$ cat config.mk
export PLATFORM = ihp-sg13g2
export DESIGN_NAME = fifo_status_led_ctrl
export DESIGN_NICKNAME = d
export VERILOG_FILES = /design/src/rtl/fifo_led_pkg.sv /design/src/rtl/led_pulse_stretch.sv /design/src/rtl/fifo_status_led_ctrl.sv
export SDC_FILE = /design/constraint.sdc
export NUM_CORES = 1
export LEC_CHECK = 0
export ABC_AREA = 0
export BUFFER_PORTS_ARGS = -buffer_cell sg13g2_buf_2
export CAP_MARGIN = 10
export CORE_MARGIN = 24
export CORE_UTILIZATION = 34
export CTS_BUF_LIST = sg13g2_buf_4
export DETAILED_ROUTE_END_ITERATION = 10
export GPL_TIMING_DRIVEN = 0
export PLACE_DENSITY = 0.62
export REMOVE_ABC_BUFFERS = 1
export SETUP_SLACK_MARGIN = 0.2
export SLEW_MARGIN = 20
export SYNTH_ARGS = -nofsm -noshare
export SYNTH_HDL_FRONTEND = slang
export SYNTH_SLANG_ARGS = --single-unit
export TNS_END_PERCENT = 1
$ cat constraint.sdc
create_clock -name led_clk -period 2.41 [get_ports led_clk]
set_clock_uncertainty 0.2 [all_clocks]
set_input_delay 0.3615 -clock led_clk [delete_from_list [all_inputs] [get_ports led_clk]]
set_output_delay 0.3615 -clock led_clk [all_outputs]
set_load 0.005 [all_outputs]
$ cat src/rtl/fifo_led_pkg.sv
// Shared types and width helpers for the FIFO status LED controller.
package fifo_led_pkg;

  typedef enum logic [1:0] {
    IDLE      = 2'd0,
    PULSE_ON  = 2'd1,
    PULSE_OFF = 2'd2,
    GAP       = 2'd3
  } blink_state_t;

  function automatic int clog2(input int value);
    int res;
    res = 0;
    for (int i = 0; i < 31; i++) begin
      if ((1 << i) < value) res = i + 1;
    end
    return res;
  endfunction

  // Bits needed to hold values 0..max_value, never narrower than one bit.
  function automatic int bits_for(input int max_value);
    int w;
    w = clog2(max_value + 1);
    return (w < 1) ? 1 : w;
  endfunction

endpackage

$ cat src/rtl/led_pulse_stretch.sv
// Holds an LED on for STRETCH_TICKS ticks after its source level drops.
module led_pulse_stretch
  import fifo_led_pkg::*;
#(
  parameter int STRETCH_TICKS = 2
) (
  input  logic led_clk,
  input  logic sys_rst,
  input  logic src,
  input  logic tick,
  output logic led
);

  localparam int HW = bits_for(STRETCH_TICKS);

  logic [HW-1:0] hold;

  // With no tick (run enable low) the hold simply freezes and the LED stays lit.
  always_ff @(posedge led_clk or posedge sys_rst) begin
    if (sys_rst) begin
      hold <= '0;
      led  <= 1'b0;
    end else if (src) begin
      hold <= HW'(STRETCH_TICKS);
      led  <= 1'b1;
    end else if (tick && (hold != '0)) begin
      hold <= hold - HW'(1);
      led  <= (hold != HW'(1));
    end
  end

endmodule

$ cat src/rtl/fifo_status_led_ctrl.sv
// Multi-channel FIFO health indicator: heartbeat, sticky per-channel errors
// blinked out as a channel code, and pulse-stretched full/empty LEDs.
//
// state     | meaning
// IDLE      | no burst running; waits for a tick while an error is latched
// PULSE_ON  | error LED lit for PULSE_TICKS ticks
// PULSE_OFF | error LED dark for PULSE_TICKS ticks between pulses
// GAP       | error LED dark for CODE_GAP_TICKS ticks after a burst
module fifo_status_led_ctrl
  import fifo_led_pkg::*;
#(
  parameter int NUM_CH         = 4,
  parameter int SYNC_STAGE     = 2,
  parameter int TICK_DIV       = 1048576,
  parameter int PULSE_TICKS    = 1,
  parameter int CODE_GAP_TICKS = 4,
  parameter int STRETCH_TICKS  = 2,
  localparam int CW            = bits_for(NUM_CH)
) (
  input  logic              led_clk,
  input  logic              sys_rst,
  input  logic              enable,
  input  logic [NUM_CH-1:0] ch_error,
  input  logic [NUM_CH-1:0] ch_full,
  input  logic [NUM_CH-1:0] ch_empty,
  input  logic              err_clr,
  output logic              led_blink,
  output logic              led_error,
  output logic              led_full,
  output logic              led_empty,
  output logic [NUM_CH-1:0] err_mask,
  output logic [CW-1:0]     err_code
);

  localparam int SW  = 3 * NUM_CH + 1;
  localparam int TCW = bits_for(TICK_DIV - 1);
  localparam int PW  = bits_for((PULSE_TICKS > CODE_GAP_TICKS) ? PULSE_TICKS : CODE_GAP_TICKS);

  logic [SW-1:0]     sync_in;
  logic [SW-1:0]     sync_out;
  logic              enable_s;
  logic [NUM_CH-1:0] ch_error_s;
  logic [NUM_CH-1:0] ch_full_s;
  logic [NUM_CH-1:0] ch_empty_s;

  assign sync_in = {enable, ch_error, ch_full, ch_empty};

  for (genvar b = 0; b < SW; b++) begin : g_sync
    logic [SYNC_STAGE-1:0] chain;
    always_ff @(posedge led_clk or posedge sys_rst) begin
      if (sys_rst) chain <= '0;
      else         chain <= {chain[SYNC_STAGE-2:0], sync_in[b]};
    end
    assign sync_out[b] = chain[SYNC_STAGE-1];
  end

  assign {enable_s, ch_error_s, ch_full_s, ch_empty_s} = sync_out;

  logic [TCW-1:0] tick_cnt;
  logic           tick;

  assign tick = enable_s && (tick_cnt == TCW'(TICK_DIV - 1));

  always_ff @(posedge led_clk or posedge sys_rst) begin
    if (sys_rst) begin
      tick_cnt  <= '0;
      led_blink <= 1'b0;
    end else begin
      if (!enable_s || tick) tick_cnt <= '0;
      else                   tick_cnt <= tick_cnt + TCW'(1);
      if (tick) led_blink <= ~led_blink;
    end
  end

  // A channel still reporting an error re-sets its bit in the same cycle as a clear.
  always_ff @(posedge led_clk or posedge sys_rst) begin
    if (sys_rst) err_mask <= '0;
    else         err_mask <= (err_mask & ~{NUM_CH{err_clr}}) | ch_error_s;
  end

  always_comb begin
    err_code = '0;
    for (int i = NUM_CH - 1; i >= 0; i--) begin
      if (err_mask[i]) err_code = CW'(i + 1);
    end
  end

  blink_state_t  state;
  blink_state_t  state_nxt;
  logic [PW-1:0] tcnt;
  logic [PW-1:0] tcnt_nxt;
  logic [CW-1:0] pcnt;
  logic [CW-1:0] pcnt_nxt;
  logic          led_error_nxt;

  always_ff @(posedge led_clk or posedge sys_rst) begin
    if (sys_rst) begin
      state     <= IDLE;
      tcnt      <= '0;
      pcnt      <= '0;
      led_error <= 1'b0;
    end else begin
      state     <= state_nxt;
      tcnt      <= tcnt_nxt;
      pcnt      <= pcnt_nxt;
      led_error <= led_error_nxt;
    end
  end

  // tcnt is a per-phase down-counter in ticks; the phase ends on the tick seen at zero.
  always_comb begin
    state_nxt = state;
    tcnt_nxt  = tcnt;
    pcnt_nxt  = pcnt;
    if (err_clr) begin
      state_nxt = IDLE;
      tcnt_nxt  = '0;
    end else if (tick) begin
      case (state)
        IDLE: begin
          if (err_mask != '0) begin
            state_nxt = PULSE_ON;
            pcnt_nxt  = err_code;
            tcnt_nxt  = PW'(PULSE_TICKS - 1);
          end
        end
        PULSE_ON: begin
          if (tcnt == '0) begin
            state_nxt = PULSE_OFF;
            pcnt_nxt  = pcnt - CW'(1);
            tcnt_nxt  = PW'(PULSE_TICKS - 1);
          end else begin
            tcnt_nxt = tcnt - PW'(1);
          end
        end
        PULSE_OFF: begin
          if (tcnt == '0) begin
            if (pcnt == '0) begin
              state_nxt = GAP;
              tcnt_nxt  = PW'(CODE_GAP_TICKS - 1);
            end else begin
              state_nxt = PULSE_ON;
              tcnt_nxt  = PW'(PULSE_TICKS - 1);
            end
          end else begin
            tcnt_nxt = tcnt - PW'(1);
          end
        end
        GAP: begin
          if (tcnt == '0) state_nxt = IDLE;
          else            tcnt_nxt  = tcnt - PW'(1);
        end
        default: begin
          state_nxt = IDLE;
          tcnt_nxt  = '0;
        end
      endcase
    end
  end

  // Decoding the next state keeps led_error registered yet aligned with the state.
  always_comb begin
    led_error_nxt = (state_nxt == PULSE_ON);
  end

  led_pulse_stretch #(
    .STRETCH_TICKS(STRETCH_TICKS)
  ) u_full_stretch (
    .led_clk(led_clk),
    .sys_rst(sys_rst),
    .src    (|ch_full_s),
    .tick   (tick),
    .led    (led_full)
  );

  led_pulse_stretch #(
    .STRETCH_TICKS(STRETCH_TICKS)
  ) u_empty_stretch (
    .led_clk(led_clk),
    .sys_rst(sys_rst),
    .src    (|ch_empty_s),
    .tick   (tick),
    .led    (led_empty)
  );

endmodule

* Word-level counts from Yosys, hierarchy flattened *
Cells that the tools add are included.

word-level totals
  flip-flop bits (word level) = 66
  word-level logic and storage cells = 96

cells by class
  bitwise logic cells = 5
  $add $sub $neg = 5
  equality and inequality tests = 11
  mux-type cells = 32
  reductions and logical operators = 19

operators by type and width
  cell                                                                      count
  3-bit two-way mux                                                         12
  2-bit two-way mux                                                         12
  20-bit by 1-bit adder with 20-bit output (second input constant)          1
  20-bit equality test (second input constant)                              1
  20-bit two-way mux                                                        1
  3-bit one-hot mux with 4 select lines                                     1
  2-bit nonzero test                                                        6
  2-bit one-hot mux with 4 select lines                                     1
  4-bit OR reduction                                                        2
  3-bit zero test                                                           2
  3-bit inequality test (second input constant)                             2
  3-bit one-hot mux with 2 select lines                                     1
  3-bit by 1-bit subtractor with 3-bit output (second input constant)       2
  5-bit AND reduction                                                       1
  4-bit bitwise AND                                                         1
  2-bit by 1-bit equality test with 1-bit output (second input constant)    2
  2-bit equality test (second input constant)                               2
  1-bit two-way mux                                                         4
  2-bit by 1-bit inequality test with 1-bit output (second input constant)  2
  2-bit inequality test (second input constant)                             2
  4-bit inverter                                                            1
  4-bit OR                                                                  1
  4-bit nonzero test                                                        1
  2-bit by 1-bit subtractor with 2-bit output (second input constant)       2
  6 further kinds                                                           9

* Depth between registers and ports, before layout *
Gate-level depths: netlist (run 1).

  depth in word-level cells = 7
  gate-level depth with buffers = 7
  mapped depth without buffers = 5

* Modules after synthesis *
Synthesis (run 1) repeated with hierarchy kept, for this count alone.

unflattened totals
  cell total of the unflattened synthesis = 240
  area total of the unflattened synthesis = 4995.0 um2

modules (own cells, without submodules)
  module                area each (um2)  cells an instance  times used
  fifo_status_led_ctrl  4519.6           214                1
  led_pulse_stretch     237.7            13                 2

* Worst setup path after synthesis (run 1) *
OpenSTA, ideal clock, no wires.

  path type = flip-flop to flip-flop
  start = register tick_cnt[10]
  end = register pcnt[1]
  path buffers = 1
  setup slack = 0.893 ns
  arrival time = 1.192 ns
  stages on the path, launching flop included = 7
  library setup time = 0.124 ns
  cells stage by stage = dfrbpq_1 -> nand4_1 -> nor3_2 -> nand4_1 -> buf_4 -> nor4_1 -> nor4_1

on the way
  cells in the longest elaborated chain, start to end = 3

RTL lines
  item                                  RTL line                     text
  start, declared                       fifo_status_led_ctrl.sv:59   logic [TCW-1:0] tick_cnt;
  start signal, assigned                fifo_status_led_ctrl.sv:70   else tick_cnt <= tick_cnt + TCW'(1);
  20-bit equality test                  fifo_status_led_ctrl.sv:62   assign tick = enable_s && (tick_cnt == TCW'(TICK_DIV - 1));
  1-bit logical AND                     fifo_status_led_ctrl.sv:62
  5-bit AND reduction (no source line)  n/a
  end signal, assigned                  fifo_status_led_ctrl.sv:105  pcnt <= pcnt_nxt;
  end, declared                         fifo_status_led_ctrl.sv:92   logic [CW-1:0] pcnt;

Every way passes these cells.
A chain may end at the register's enable or synchronous reset.

* Worst setup path in the final report (run 1) *
  start = register tick_cnt[0]
  end = register led_error

on the way
  cells in the longest elaborated chain, start to end = 5

RTL lines
  item                                            RTL line                     text
  20-bit equality test                            fifo_status_led_ctrl.sv:62
  1-bit logical AND                               fifo_status_led_ctrl.sv:62
  2-bit two-way mux                               fifo_status_led_ctrl.sv:118  end else if (tick) begin
  2-bit two-way mux                               fifo_status_led_ctrl.sv:115  if (err_clr) begin
  2-bit by 1-bit equality test with 1-bit output  fifo_status_led_ctrl.sv:163  led_error_nxt = (state_nxt == PULSE_ON);
  named net led_error_nxt                         fifo_status_led_ctrl.sv:94   logic led_error_nxt;
  end signal, assigned                            fifo_status_led_ctrl.sv:106  led_error <= led_error_nxt;
  end, declared                                   fifo_status_led_ctrl.sv:28   output logic led_error,

The timed path passes the listed nets, and every way through them passes these cells.

==> impl_metrics.prom, run 1 <==
# TYPE chip_impl_metric gauge
chip_impl_metric{name="grt_first_pass_wirelength",unit="um"} 12240
chip_impl_metric{name="max_slew_margin",unit=""} 0.7914
chip_impl_metric{name="ant_nets",unit=""} 0
chip_impl_metric{name="die_width",unit="um"} 168.1
chip_impl_metric{name="overall_routed_net_length",unit="um"} 7472
chip_impl_metric{name="p_comb_frac",unit=""} 0.034
chip_impl_metric{name="hold_slack",unit="ns"} -0.002750
chip_impl_metric{name="final_nets",unit=""} 339
chip_impl_info{name="rsz_0062_raised_after_global_routing",value="false"} 1
chip_impl_metric{name="tns",unit="ns"} 0
chip_impl_metric{name="firstDrtPassIters",unit=""} 4
chip_impl_info{name="root_buffer",value="sg13g2_buf_4"} 1
chip_impl_metric{name="hold_depth",unit=""} 0
chip_impl_info{name="failed_checks",value="hold timing, fanout limit"} 1
chip_impl_metric{name="setup_buffers_after_cts",unit=""} 0
chip_impl_metric{name="setup.reg_to_reg.worst_slack",unit="ns"} 0.52
chip_impl_info{name="post-synth-top-area-cell",value="sg13g2_dfrbpq_1"} 1
chip_impl_metric{name="routedWlPerCell",unit="um"} 22.30
chip_impl_metric{name="clkSlewWorstSetupHoldPaths",unit="ns"} 0.04
chip_impl_metric{name="cts_resized",unit=""} 0
chip_impl_metric{name="worst_slack",unit="ns"} 0.5191
chip_impl_info{name="holdCritPathClass",value="flip-flop to flip-flop"} 1
chip_impl_info{name="ys_top_cells_by_count",value="sg13g2_dfrbpq_1, sg13g2_nor2_1, sg13g2_nand2_1, sg13g2_nand3_1, sg13g2_inv_1"} 1
chip_impl_metric{name="die_h",unit="um"} 168.1
chip_impl_metric{name="route.vias.total",unit=""} 1937
chip_impl_info{name="timing.rr.end",value="led_error$_DFF_PP0_"} 1
chip_impl_metric{name="initial_utilization",unit=""} 0.3489
chip_impl_metric{name="share_of_synthesized_area_occupied_by_flip_flops_and_latches",unit=""} 0.6590
chip_impl_metric{name="maximum_number_of_pins_on_one_net_before_global_route_repair",unit=""} 17
chip_impl_metric{name="initialDrtViolationCount",unit=""} 102
chip_impl_metric{name="pins_over_their_fanout_limit",unit=""} 1
chip_impl_metric{name="critPathRequiredTime",unit="ns"} 2.38
chip_impl_metric{name="post_place_setup_slack",unit="ns"} 0.5268
chip_impl_metric{name="setup_viol",unit=""} 0
chip_impl_metric{name="portBuffers",unit=""} 26
chip_impl_metric{name="irDropWorstVdd",unit="V"} 0.002214
chip_impl_metric{name="yosys.area.top_type_share",unit=""} 0.6590
chip_impl_metric{name="drcViolationCount",unit=""} 0
chip_impl_metric{name="r2r.worst_path.cells",unit=""} 6
chip_impl_metric{name="placementRows",unit=""} 31
chip_impl_metric{name="htree_levels",unit=""} 4
chip_impl_metric{name="postSynthAreaPerCell",unit="um2"} 20.44
chip_impl_metric{name="clock_latency",unit="ns"} 0.29
chip_impl_metric{name="synth.cell_area",unit="um2"} 4906
chip_impl_info{name="cell_by_cell_listing_of_the_critical_path",value="nand4_1 -> nor2_2 -> nand4_1 -> buf_1 -> o21ai_1 -> and4_1"} 1
chip_impl_metric{name="ys_seq_elements",unit=""} 66
chip_impl_info{name="crit_top_cell",value="sg13g2_nand4_1"} 1
chip_impl_metric{name="overflow",unit=""} 0
chip_impl_metric{name="cpPeakStageDelay",unit="ns"} 0.36
chip_impl_info{name="cpMaxStageDelayCell",value="sg13g2_nand4_1"} 1
chip_impl_metric{name="p_sw_frac",unit=""} 0.1452
chip_impl_metric{name="cts-buffers-inserted",unit=""} 17
chip_impl_info{name="clock_tree_from_tritoncts",value="built"} 1
chip_impl_info{name="dominant_cell_by_count_in_the_synthesized_netlist",value="sg13g2_dfrbpq_1"} 1
chip_impl_metric{name="netSwitchingPower",unit="uW"} 304.9
chip_impl_metric{name="worst_ep_arrival_time",unit="ns"} 1.86
chip_impl_metric{name="drive_gt1_frac",unit=""} 0.1343
chip_impl_info{name="hold_path.startpoint",value="g_sync[1].chain[0]$_DFF_PP0_"} 1
chip_impl_metric{name="drv_cap",unit=""} 0
chip_impl_metric{name="yosysWarningCount",unit=""} 1
chip_impl_metric{name="post_drt_via_cell_ratio",unit=""} 5.782
chip_impl_metric{name="diodes",unit=""} 0
chip_impl_metric{name="tapCellCount",unit=""} 0
chip_impl_metric{name="critical_path_peak_fanout",unit=""} 8
chip_impl_info{name="criticalPathCategory",value="flip-flop to flip-flop"} 1
chip_impl_metric{name="yosys.cell_types.count",unit=""} 27
chip_impl_info{name="crit-reg2reg-launch",value="tick_cnt[0]$_DFF_PP0_"} 1
chip_impl_metric{name="seq_power_share",unit=""} 0.709
chip_impl_metric{name="cellPowerDensity",unit="nW/um2"} 353.0
chip_impl_metric{name="timing.final.crit_period",unit="ns"} 1.891
chip_impl_metric{name="dp_hpwl",unit="um"} 5284
chip_impl_metric{name="clock.fmax",unit="MHz"} 528.9
chip_impl_info{name="hold-path-endpoint",value="g_sync[1].chain[1]$_DFF_PP0_"} 1
chip_impl_info{name="status",value="finished, violations left"} 1
chip_impl_metric{name="coreArea",unit="um2"} 14060
chip_impl_metric{name="die_area",unit="um2"} 28270
chip_impl_info{name="synth_area_leaders",value="sg13g2_dfrbpq_1, sg13g2_nor2_1, sg13g2_xor2_1"} 1
chip_impl_metric{name="initial_antenna_violation_count",unit=""} 0
chip_impl_metric{name="static-leakage-power",unit="uW"} 0.5356
chip_impl_metric{name="flow.area_growth_from_synthesis",unit="%"} 21.23
chip_impl_info{name="synthFlopType",value="sg13g2_dfrbpq_1"} 1
chip_impl_metric{name="first_global_vias",unit=""} 2027
chip_impl_metric{name="min_period_over_period",unit=""} 0.7846
chip_impl_metric{name="clock_tree.buffer_depth",unit=""} 2
chip_impl_metric{name="p_int",unit="uW"} 1794
chip_impl_info{name="critPathLaunchType",value="flip-flop"} 1
chip_impl_metric{name="nFillCells",unit=""} 845
chip_impl_info{name="crit_end_category",value="flip-flop"} 1
chip_impl_metric{name="grt_use_total",unit=""} 0.03882
chip_impl_metric{name="share_clk_of_total_power",unit=""} 0.257
chip_impl_metric{name="tightestPinTransition",unit="ns"} 0.5230
chip_impl_metric{name="post_synth_inst_count",unit=""} 240
chip_impl_metric{name="gp_routability_congestion",unit=""} 0.4762
chip_impl_metric{name="cts_hold_buffers",unit=""} 24
chip_impl_metric{name="floorplan.io_pins",unit=""} 27
chip_impl_metric{name="drv_slew",unit=""} 0
chip_impl_info{name="cp-startpoint",value="tick_cnt[0]$_DFF_PP0_"} 1
chip_impl_metric{name="cts_num_sinks",unit=""} 66
chip_impl_metric{name="final_hold_viol_count",unit=""} 1
[cell usage in the layout, fill, tap and decap left out, types with 17 or more instances in the layout]
| cell type | instances |
|---|---|
| sg13g2_inv_1 | 30 |
| sg13g2_dlygate4sd3_1 | 24 |
| sg13g2_dfrbpq_1 | 66 |
| sg13g2_nand3_1 | 17 |
| sg13g2_nor2_1 | 27 |
| sg13g2_buf_2 | 26 |
| sg13g2_buf_4 | 17 |
| sg13g2_nand2_1 | 17 |
| sg13g2_buf_1 | 18 |
[layer usage]
metal,routed length (um),track usage,vias to the layer above
Metal1,-,-,1062
Metal5,0,0,-
Metal4,99,0.0007906,0
Metal2,4126,0.09851,848
Metal3,3246,0.06029,27
[power by group through the flow]
| stage | Combinational [uW] | Clock [uW] | Sequential [uW] |
|---|---|---|---|
| 6_report | 71.7 | 539 | 1490 |
| 3_5_place_dp | 49.6 | 0 | 1510 |
| 4_1_cts | 72.9 | 559 | 1490 |
| 5_1_grt | 79.5 | 607 | 1490 |
| 3_3_place_gp | 42.8 | 0 | 1510 |
| 2_1_floorplan | 23.8 | 0 | 1510 |
[sequential cells by signal (all words and copies together), names as in the netlist, 2 cells and up]
name,count
u_empty_stretch.hold,2
state,2
err_mask,4
u_full_stretch.hold,2
pcnt,3
tick_cnt,20
tcnt,3
g_sync.chain,26
[stage by stage]
stage | hold slack (ns) | instances | total power, uW | utilization | cell area (um2)
CTS | 0.0003969 | 335 | 2120 | 0.4230 | 5948
global route | 0.009714 | 335 | 2176 | 0.4230 | 5948
global placement | -0.01596 | 262 | 1552 | 0.3628 | 5102
finish | -0.002750 | 335 | 2100 | 0.4230 | 5948
floorplan | -0.01642 | 236 | 1529 | - | 4866
detailed placement | -0.01578 | 280 | 1555 | 0.3721 | 5233
[worst max-delay path, delay by kind of cell (launching register included)]
kind / cells / cell delay, ns
simple gates: 4 / 1.00
compound gates: 1 / 0.15
flops: 1 / 0.23
buf+inv: 1 / 0.19
[cell families after synthesis]
family / Yosys count / share of synthesized area
AO/OA/AOI/OAI: 25 / 0.04993
XOR/XNOR: 20 / 0.05917
buffers and inverters: 20 / 0.02589
flip-flops: 66 / 0.6590
multiplexers: 3 / 0.01109
AND/OR/NAND/NOR: 106 / 0.1949
[how the worst max path moves through the flow]
stage | to | slack [ns]
after floorplan | err_mask[0]$_DFF_PP0_ | 0.49
after global placement | pcnt[0]$_DFFE_PP0P_ | 0.05
after detailed placement | led_error$_DFF_PP0_ | 0.53
after CTS | led_error$_DFF_PP0_ | 0.51
after global routing | led_error$_DFF_PP0_ | 0.34
final | led_error$_DFF_PP0_ | 0.52
[cell type report]
| class | instances | area, um2 | area share |
|---|---|---|---|
| sequential | 66 | 3233 | 0.5436 |
| multi-input combinational | 154 | 1546 | 0.2599 |
| timing repair buffer | 68 | 758.4 | 0.1275 |
| clock buffer | 17 | 246.8 | 0.04149 |
| inverter | 16 | 87.09 | 0.01464 |
| clock inverter | 14 | 76.20 | 0.01281 |
Note: power is estimated with default switching activity, not from simulation.
==> run 2: changes to the inputs <==
Settings changed: PLACE_DENSITY 0.62 to 0.64.
Clock period 2.41 ns to 1.7 ns, I/O delays scaled along.
==> impl_metrics.prom, run 2 (synthesis results as in run 1) <==
# TYPE chip_impl_metric gauge
chip_impl_info{name="most_frequent_standard_cell_in_the_layout_excluding_fill_and_tap_cells",value="sg13g2_dfrbpq_1"} 1
chip_impl_info{name="hold_path.startpoint",value="g_sync[2].chain[0]$_DFF_PP0_"} 1
chip_impl_info{name="critPathLaunchType",value="flip-flop"} 1
chip_impl_metric{name="critical_path_peak_fanout",unit=""} 3
chip_impl_metric{name="die_width",unit="um"} 168.1
chip_impl_metric{name="routedLengthmetal2",unit="um"} 4403
chip_impl_info{name="crit_end_category",value="flip-flop"} 1
chip_impl_metric{name="static-leakage-power",unit="uW"} 0.5216
chip_impl_metric{name="routedWlPerCell",unit="um"} 21.58
chip_impl_metric{name="initialDrtViolationCount",unit=""} 172
chip_impl_metric{name="post_place_setup_slack",unit="ns"} -0.2193
chip_impl_info{name="clock_tree_from_tritoncts",value="built"} 1
chip_impl_metric{name="clock_latency",unit="ns"} 0.28
chip_impl_metric{name="ant_nets",unit=""} 0
chip_impl_metric{name="gp_routability_congestion",unit=""} 0.4643
chip_impl_info{name="hold-path-endpoint",value="g_sync[2].chain[1]$_DFF_PP0_"} 1
chip_impl_metric{name="grt_use_total",unit=""} 0.04000
chip_impl_info{name="rsz_0062_raised_after_global_routing",value="true"} 1
chip_impl_info{name="mostFrequentLayoutCells",value="sg13g2_dfrbpq_1, sg13g2_buf_1, sg13g2_buf_2"} 1
chip_impl_info{name="criticalPathCategory",value="flip-flop to flip-flop"} 1
chip_impl_metric{name="cts_num_sinks",unit=""} 66
chip_impl_metric{name="final_util",unit=""} 0.4480
chip_impl_metric{name="irDropWorstVdd",unit="V"} 0.003556
chip_impl_info{name="status",value="finished, violations left"} 1
chip_impl_metric{name="firstDrtPassIters",unit=""} 4
chip_impl_metric{name="drive_gt1_frac",unit=""} 0.1858
chip_impl_info{name="timing.rr.end",value="tcnt[1]$_DFFE_PP0P_"} 1
chip_impl_info{name="largestRegisters",value="g_sync.chain x26, tick_cnt x20, err_mask x4"} 1
chip_impl_metric{name="pins_over_their_fanout_limit",unit=""} 1
chip_impl_info{name="largest_register",value="g_sync.chain"} 1
chip_impl_metric{name="htree_levels",unit=""} 4
chip_impl_metric{name="dp_hpwl",unit="um"} 5140
chip_impl_metric{name="final_nets",unit=""} 370
chip_impl_metric{name="clock.fmax",unit="MHz"} 603.5
chip_impl_metric{name="setup.reg_to_reg.worst_slack",unit="ns"} 0.04
chip_impl_metric{name="design_area",unit="um2"} 6300
chip_impl_metric{name="hold_depth",unit=""} 0
chip_impl_info{name="root_buffer",value="sg13g2_buf_4"} 1
chip_impl_metric{name="timing.final.crit_period",unit="ns"} 1.657
chip_impl_metric{name="flow.area_growth_from_synthesis",unit="%"} 28.40
chip_impl_info{name="holdCritPathClass",value="flip-flop to flip-flop"} 1
chip_impl_metric{name="drcViolationCount",unit=""} 0
chip_impl_metric{name="grt_first_pass_wirelength",unit="um"} 12970
chip_impl_metric{name="floorplan.io_pins",unit=""} 27
chip_impl_metric{name="coreArea",unit="um2"} 14060
chip_impl_metric{name="portBuffers",unit=""} 26
chip_impl_metric{name="fin_total_pwr",unit="uW"} 2976
chip_impl_metric{name="tightestPinTransition",unit="ns"} 0.2952
chip_impl_metric{name="hold_slack",unit="ns"} -0.001117
chip_impl_metric{name="min_period_over_period",unit=""} 0.9748
chip_impl_metric{name="clkSlewWorstSetupHoldPaths",unit="ns"} 0.04
chip_impl_metric{name="initial_utilization",unit=""} 0.3489
chip_impl_metric{name="post_drt_via_cell_ratio",unit=""} 5.626
chip_impl_metric{name="maximum_number_of_pins_on_one_net_before_global_route_repair",unit=""} 17
chip_impl_metric{name="first_global_vias",unit=""} 2169
chip_impl_metric{name="die_h",unit="um"} 168.1
chip_impl_metric{name="route.vias.total",unit=""} 2059
chip_impl_metric{name="final_hold_viol_count",unit=""} 1
chip_impl_metric{name="critPathRequiredTime",unit="ns"} 1.66
chip_impl_metric{name="worst_slack",unit="ns"} 0.04286
chip_impl_metric{name="clock_tree.buffer_depth",unit=""} 2
chip_impl_metric{name="placementRows",unit=""} 31
chip_impl_metric{name="placedInstanceArea",unit="um2"} 5225
chip_impl_metric{name="overflow",unit=""} 0
chip_impl_info{name="crit-reg2reg-launch",value="tick_cnt[6]$_DFF_PP0_"} 1
chip_impl_metric{name="largest_register_ffs",unit=""} 26
chip_impl_metric{name="drv_cap",unit=""} 0
chip_impl_info{name="failed_checks",value="hold timing, fanout limit"} 1
chip_impl_metric{name="r2r.worst_path.cells",unit=""} 13
chip_impl_metric{name="tapCellCount",unit=""} 0
chip_impl_metric{name="overall_routed_net_length",unit="um"} 7897
chip_impl_metric{name="worst_ep_arrival_time",unit="ns"} 1.62
chip_impl_metric{name="drv_slew",unit=""} 0
chip_impl_metric{name="metal3_length",unit="um"} 3155
chip_impl_metric{name="max_slew_margin",unit=""} 0.8823
chip_impl_metric{name="diodes",unit=""} 0
chip_impl_metric{name="metal4WireLength",unit="um"} 317
chip_impl_metric{name="cts-buffers-inserted",unit=""} 17
chip_impl_metric{name="initial_antenna_violation_count",unit=""} 0
chip_impl_metric{name="setup_viol",unit=""} 0
chip_impl_metric{name="cellPowerDensity",unit="nW/um2"} 472.3
chip_impl_metric{name="die_area",unit="um2"} 28270
## run 2: per-layer routing
| layer | track usage | up-vias | part of all wire |
|---|---|---|---|
| Metal1 | - | 1127 | - |
| Metal2 | 0.1047 | 878 | 0.56 |
| Metal3 | 0.06005 | 52 | 0.40 |
| Metal4 | 0.0003163 | 2 | 0.040 |
| Metal5 | 0 | - | 0.0027 |
## run 2: timing repair
item,in CTS,in global routing
hold buffers,26,0
hold endpoints to repair,26,0
pin swaps,7,6
resized for setup,15,9
endpoints found under the setup margin,33,31
setup buffers,22,8
## run 2: through the flow
step	cells	setup TNS (ns)	hold WS, ns
CTS	358	0	0.003087
finish	366	0	-0.001117
global route	366	-0.04960	0.006915
global placement	262	-45.76	-0.01623
detailed placement	279	-2.586	-0.01578
floorplan	236	-8.199	-0.01642
## run 2: cell type report
class | count | area (um2)
clock inverter | 14 | 76.20
sequential | 66 | 3246
clock buffer | 17 | 246.8
multi-input combinational | 154 | 1606
inverter | 16 | 87.09
timing repair buffer | 99 | 1038
fill | 822 | 7762
## run 2: how the worst max path moves through the flow
stage / start / to / slack, ns
after floorplan: tick_cnt[0]$_DFF_PP0_ / led_error$_DFF_PP0_ / -0.14
after global placement: tick_cnt[0]$_DFF_PP0_ / led_error$_DFF_PP0_ / -0.59
after detailed placement: tick_cnt[0]$_DFF_PP0_ / led_error$_DFF_PP0_ / -0.22
after CTS: tick_cnt[11]$_DFF_PP0_ / tcnt[1]$_DFFE_PP0P_ / 0.12
after global routing: tick_cnt[10]$_DFF_PP0_ / tcnt[1]$_DFFE_PP0P_ / -0.04
final: tick_cnt[6]$_DFF_PP0_ / tcnt[1]$_DFFE_PP0P_ / 0.04
## run 2: report_power, final
part,switching [uW],internal [uW]
registers,12.8,2100
logic,44.4,60.1
clock network,371,388
total,428,2550
## run 2: worst max-delay path, cell delays in order (launching register included)
cell and delay, ns:
sg13g2_dfrbpq_2 0.19, sg13g2_nand3_1 0.16, sg13g2_nor3_2 0.14, sg13g2_buf_1 0.10
sg13g2_buf_1 0.08, sg13g2_buf_1 0.07, sg13g2_buf_1 0.07, sg13g2_buf_1 0.06
sg13g2_buf_1 0.07, sg13g2_buf_2 0.08, sg13g2_buf_2 0.08, sg13g2_nand4_1 0.12
sg13g2_nand3_1 0.08, sg13g2_o21ai_1 0.04
